File: config.mk
export PLATFORM = asap7
export DESIGN_NAME = board_uart_tx
export DESIGN_NICKNAME = d
export VERILOG_FILES = /design/src/rtl/board_uart_tx.sv
export SDC_FILE = /design/constraint.sdc
export NUM_CORES = 1
export LEC_CHECK = 0
export BUFFER_PORTS_ARGS = -buffer_cell BUFx2_ASAP7_75t_R
export CAP_MARGIN = 15
export CORE_UTILIZATION = 40
export CORNER = BC
export CTS_CLUSTER_SIZE = 28
export DETAILED_ROUTE_END_ITERATION = 8
export GPL_ROUTABILITY_DRIVEN = 0
export SYNTH_ARGS = -nofsm -noshare
export SYNTH_HDL_FRONTEND = slang
export SYNTH_SLANG_ARGS = --single-unit
export TNS_END_PERCENT = 50
File: constraint.sdc
# times in ps, capacitances in fF
create_clock -name clk -period 330 [get_ports clk]
set_clock_uncertainty 5 [all_clocks]
set_input_delay 49.5 -clock clk [delete_from_list [all_inputs] [get_ports clk]]
set_output_delay 49.5 -clock clk [all_outputs]
set_load 3 [all_outputs]
File: src/rtl/board_uart_tx.sv
// board_uart_tx: snapshots the 3x3 board, winner and current player on a
// send request and transmits it as a fixed UART 8N1 frame:
//   HEADER, 9 cell glyphs (row-major), status, XOR checksum.
// Optional macro BOARD_TX_CRLF_EN appends CR, LF after the checksum.
module board_uart_tx #(
    parameter int         CLKS_PER_BIT = 434,
    parameter logic [7:0] HEADER       = 8'hA5
) (
    input  logic                  clk,
    input  logic                  rst,
    input  logic                  send,
    input  logic [3:1][3:1][1:0]  board,
    input  logic [1:0]            winner,
    input  logic [1:0]            current_player,
    output logic                  tx,
    output logic                  busy,
    output logic                  done
);

    localparam int CNT_W = (CLKS_PER_BIT > 2) ? $clog2(CLKS_PER_BIT) : 1;
    localparam logic [CNT_W-1:0] BIT_LAST = CNT_W'(CLKS_PER_BIT - 1);

    // Index of the final byte of the frame; the checksum is always byte 11.
`ifdef BOARD_TX_CRLF_EN
    localparam logic [3:0] LAST_BYTE = 4'd13;
`else
    localparam logic [3:0] LAST_BYTE = 4'd11;
`endif
    localparam logic [3:0] CSUM_BYTE = 4'd11;

    typedef enum logic [2:0] {IDLE, START, DATA, STOP, DONE} state_t;

    state_t                 state, state_nxt;
    logic [CNT_W-1:0]       bit_cnt;
    logic [2:0]             bit_idx;
    logic [3:0]             byte_idx;
    logic [3:1][3:1][1:0]   snap_board;
    logic [1:0]             snap_winner;
    logic [1:0]             snap_player;
    logic [7:0]             csum;
    logic [7:0]             cur_byte;
    logic                   accept;
    logic                   bit_end;

    assign accept  = (state == IDLE) && send;
    assign bit_end = (bit_cnt == BIT_LAST);

    function automatic logic [7:0] cell_glyph(input logic [1:0] code);
        case (code)
            2'd0:    return 8'h2E;  // '.'
            2'd1:    return 8'h58;  // 'X'
            2'd2:    return 8'h4F;  // 'O'
            default: return 8'h3F;  // '?'
        endcase
    endfunction

    // State register
    always_ff @(posedge clk) begin
        if (!rst) state <= IDLE;
        else      state <= state_nxt;
    end

    // Next-state and line outputs; tx/busy/done are pure decodes of state
    always_comb begin
        state_nxt = state;
        tx        = 1'b1;
        busy      = 1'b0;
        done      = 1'b0;
        case (state)
            IDLE: begin
                if (send) state_nxt = START;
            end
            START: begin
                tx   = 1'b0;
                busy = 1'b1;
                if (bit_end) state_nxt = DATA;
            end
            DATA: begin
                tx   = cur_byte[bit_idx];
                busy = 1'b1;
                if (bit_end && bit_idx == 3'd7) state_nxt = STOP;
            end
            STOP: begin
                busy = 1'b1;
                if (bit_end) state_nxt = (byte_idx == LAST_BYTE) ? DONE : START;
            end
            DONE: begin
                done      = 1'b1;
                state_nxt = IDLE;
            end
            default: state_nxt = IDLE;
        endcase
    end

    // Bit-time, bit-index and byte-index counters
    always_ff @(posedge clk) begin
        if (!rst) begin
            bit_cnt  <= '0;
            bit_idx  <= '0;
            byte_idx <= '0;
        end else begin
            if (state == START || state == DATA || state == STOP)
                bit_cnt <= bit_end ? '0 : bit_cnt + 1'b1;
            else
                bit_cnt <= '0;
            // Wraps 7 -> 0 on its own, so it is ready for the next byte
            if (state == DATA && bit_end)
                bit_idx <= bit_idx + 3'd1;
            if (accept)
                byte_idx <= '0;
            else if (state == STOP && bit_end)
                byte_idx <= byte_idx + 4'd1;
        end
    end

    // Snapshot capture on accept; frozen for the rest of the frame
    always_ff @(posedge clk) begin
        if (!rst) begin
            snap_board  <= '0;
            snap_winner <= '0;
            snap_player <= '0;
        end else if (accept) begin
            snap_board  <= board;
            snap_winner <= winner;
            snap_player <= current_player;
        end
    end

    // Running checksum: folds in each byte as its stop bit completes
    always_ff @(posedge clk) begin
        if (!rst)
            csum <= '0;
        else if (accept)
            csum <= '0;
        else if (state == STOP && bit_end && byte_idx < CSUM_BYTE)
            csum <= csum ^ cur_byte;
    end

    // Byte currently on the wire, selected by byte index
    always_comb begin
        cur_byte = 8'hFF;
        case (byte_idx)
            4'd0:  cur_byte = HEADER;
            4'd1:  cur_byte = cell_glyph(snap_board[1][1]);
            4'd2:  cur_byte = cell_glyph(snap_board[1][2]);
            4'd3:  cur_byte = cell_glyph(snap_board[1][3]);
            4'd4:  cur_byte = cell_glyph(snap_board[2][1]);
            4'd5:  cur_byte = cell_glyph(snap_board[2][2]);
            4'd6:  cur_byte = cell_glyph(snap_board[2][3]);
            4'd7:  cur_byte = cell_glyph(snap_board[3][1]);
            4'd8:  cur_byte = cell_glyph(snap_board[3][2]);
            4'd9:  cur_byte = cell_glyph(snap_board[3][3]);
            4'd10: cur_byte = {2'b00, snap_winner, 2'b00, snap_player};
            4'd11: cur_byte = csum;
`ifdef BOARD_TX_CRLF_EN
            4'd12: cur_byte = 8'h0D;
            4'd13: cur_byte = 8'h0A;
`endif
            default: cur_byte = 8'hFF;
        endcase
    end

endmodule

==> qor.csv <==
metric;value;unit
worst skew pair latency;45;ps
H-tree levels;2;
ant diodes;0;
clock sink count;49;
Crit path required time;276;ps
Rel. slew slack;69.26;%
Vias/cell;7.172;
Synth Instances;352;
count leader, synth;DFFHQNx1;
Placeable Area;108.0;µm²
RSZ-0062 raised after global routing;true;
Worst Setup End Kind;primary output;
HPWL Detailed;684.7;µm
Tmin final;331.7;ps
vias;3342;
Setup TNS;-1.729;ps
CTS Buffer Depth;2;
most common library cells after synthesis;49 x DFFHQNx1, 37 x AND3x1, 28 x NAND2x1, 27 x OA211x2, 25 x AO21x1;
min-delay worst type;input port to flip-flop;
failing checks;negative setup slack;
Worst-Margin Slew;98.37;ps
gr usage total;6.983;%
FF+latch count, synth;49;
Max Freq;3.015;GHz
top cell type's share of synthesized area;31.97;%
Worst R2R Setup Slack;66;ps
Clock Tree Root;BUFx2;
TritonCTS clock tree;done;
vias in the first global route;3035;
Max VDD drop;2.569;mV
cell taking the most area after synthesis;DFFHQNx1;
Iter 0 DRT Violations;63;
largest net degree at the start of global routing;44;
Critical Path Fanout Max;5;
Clk pwr share;26.1;%
internal power;306.1;µW
switching power;128.3;µW
die height;12.57;µm
fraction of final layout cells sized beyond drive strength 1;40.77;%
Power per Cell Area;8563;mW/mm²
cts-stage hold buffer count;0;
routed len/inst;2.019;µm
max_cap viols;0;
yosys warns;1;
area delta synth->final;13.54;%
Die Wd;12.57;µm
Pins Over Slew Limit;0;
first-pass GRT wire length;1.462;mm
Total Wirelength;941;µm
Final ANT Viol Nets;0;
top cells by area, synth;DFFHQNx1 32%, AND3x1 7.2%, OA211x2 7.0%, NAND2x1 5.5%, AO21x1 4.9%;
CP Launch Type;flip-flop;
fin nets;414;
switch share;29.53;%
DRC;0;
Leak;36.07;nW
Starting Density;41.36;%
Post-Syn Area;44.69;µm²
port bufs;27;
Worst Path Arrival;277;ps
Final Setup Violations;1;
Num CTS Buffers;5;
Seq/Total Area, Yosys;31.97;%
status;complete, but fails checks;
Main synth FF type;DFFHQNx1;
share of synthesized registers carrying an async set or reset;0;%
Tcrit/Tclk final;100.5;%
first drt pass iteration count;4;
post-synthesis cell type count;36;
final hold vios;0;
num ports;28;
Std-Cell Rows;38;
Die ar.;158.0;µm²
Comb pwr share;16.9;%
Sequential Power Share;57.0;%
critical path type;flip-flop to primary output;
Mapped Nets;377;
grt ovf;0;
Min Hold Slack;16.02;ps
Synth Area per Inst;0.1270;µm²
Final WS setup;-1.729;ps
CTS clk-pin slew, worst paths;38;ps
-- flip-flops by register name (all words and copies together) (netlist names) --
signal and count:
bit_idx 3, snap_board 18, snap_winner 2, snap_player 2, byte_idx 4, csum 8, state 3, bit_cnt 9
-- critical path: stages (launching register included) --
cell	delay, ps
DFFHQNx1	52
BUFx3	20
AND2x4	15
OA211x2	27
AO221x1	28
OR4x1	33
NOR3x1	10
OA211x2	22
OAI21x1	8
BUFx3	16
-- layer usage --
layer | share of wire, % | up-vias | GRT usage (%) | routed length, µm
M7 | 0 | - | 0 | 0
M6 | 0 | 0 | 0 | 0
M5 | 3.1 | 2 | 2.265 | 29
M4 | 10 | 30 | 2.613 | 97
M3 | 47 | 219 | 13.37 | 443
M2 | 39 | 1754 | 15.86 | 370
M1 | - | 1337 | - | -
-- metrics by stage --
step	area [µm²]	setup slack (ps)	utilization, %	power, mW	cells
final	50.74	-1.729	46.96	0.4345	466
after global routing	50.74	-8.747	46.96	0.4464	466
after CTS	50.39	-1.410	46.64	0.4366	463
after detailed placement	47.73	34.25	44.18	0.3290	441
after global placement	47.73	35.57	44.18	0.3289	441
after floorplan	44.69	69.86	-	0.3162	352
-- power groups by stage --
stage                     Combinational, mW  Clock (mW)  Sequential [mW]
after floorplan                      0.0634           0            0.253
after global placement               0.0730           0            0.256
after detailed placement             0.0730           0            0.256
after CTS                            0.0734       0.115            0.248
after global routing                 0.0766       0.121            0.249
final                                0.0733       0.114            0.248
-- cells in the final DEF, fill, tap and decap left out, types with 9 or more instances in the layout --
cell,instances
AND3x1,37
NOR2x1,9
OR4x1,9
AO21x1,25
OA21x2,13
OA211x2,27
AND2x2,15
INVx1,22
BUFx3,17
OR3x1,12
NAND2x1,28
BUFx2,31
XNOR2x2,11
DFFHQNx1,46
XOR2x2,12
BUFx6f,9
-- layout make-up --
| cell class | instances | area, µm² |
|---|---|---|
| timing repair buffer | 52 | 4.695 |
| fill | 575 | 57.30 |
| multi-input combinational | 256 | 27.45 |
| clock inverter | 3 | 0.5103 |
| clock buffer | 5 | 0.3645 |
| inverter | 25 | 1.166 |
| tap | 76 | 2.216 |
| sequential | 49 | 14.33 |
-- cells by family after synthesis --
family                 after synthesis  synth area share (%)
AO/OA/AOI/OAI                       92                 23.26
XOR/XNOR                            26                 9.429
buffers and inverters               47                 6.623
flip-flops                          49                 31.97
AND/OR/NAND/NOR                    138                 28.71
-- worst paths after layout --
kind,startpoint,to,cells after the start
worst max register to register,byte_idx[3],csum[2],10
worst min register to register,bit_cnt[7],bit_cnt[7],2
worst max-delay path,byte_idx[3],tx,9
worst min-delay path,board[11],snap_board[11],2
-- what timing repair did --
item,in CTS,in global routing
gates resized for setup,18,1
setup buffers,14,3
pin swaps,8,5
setup endpoints to repair,1,1
(Power assumes the default switching activity.)
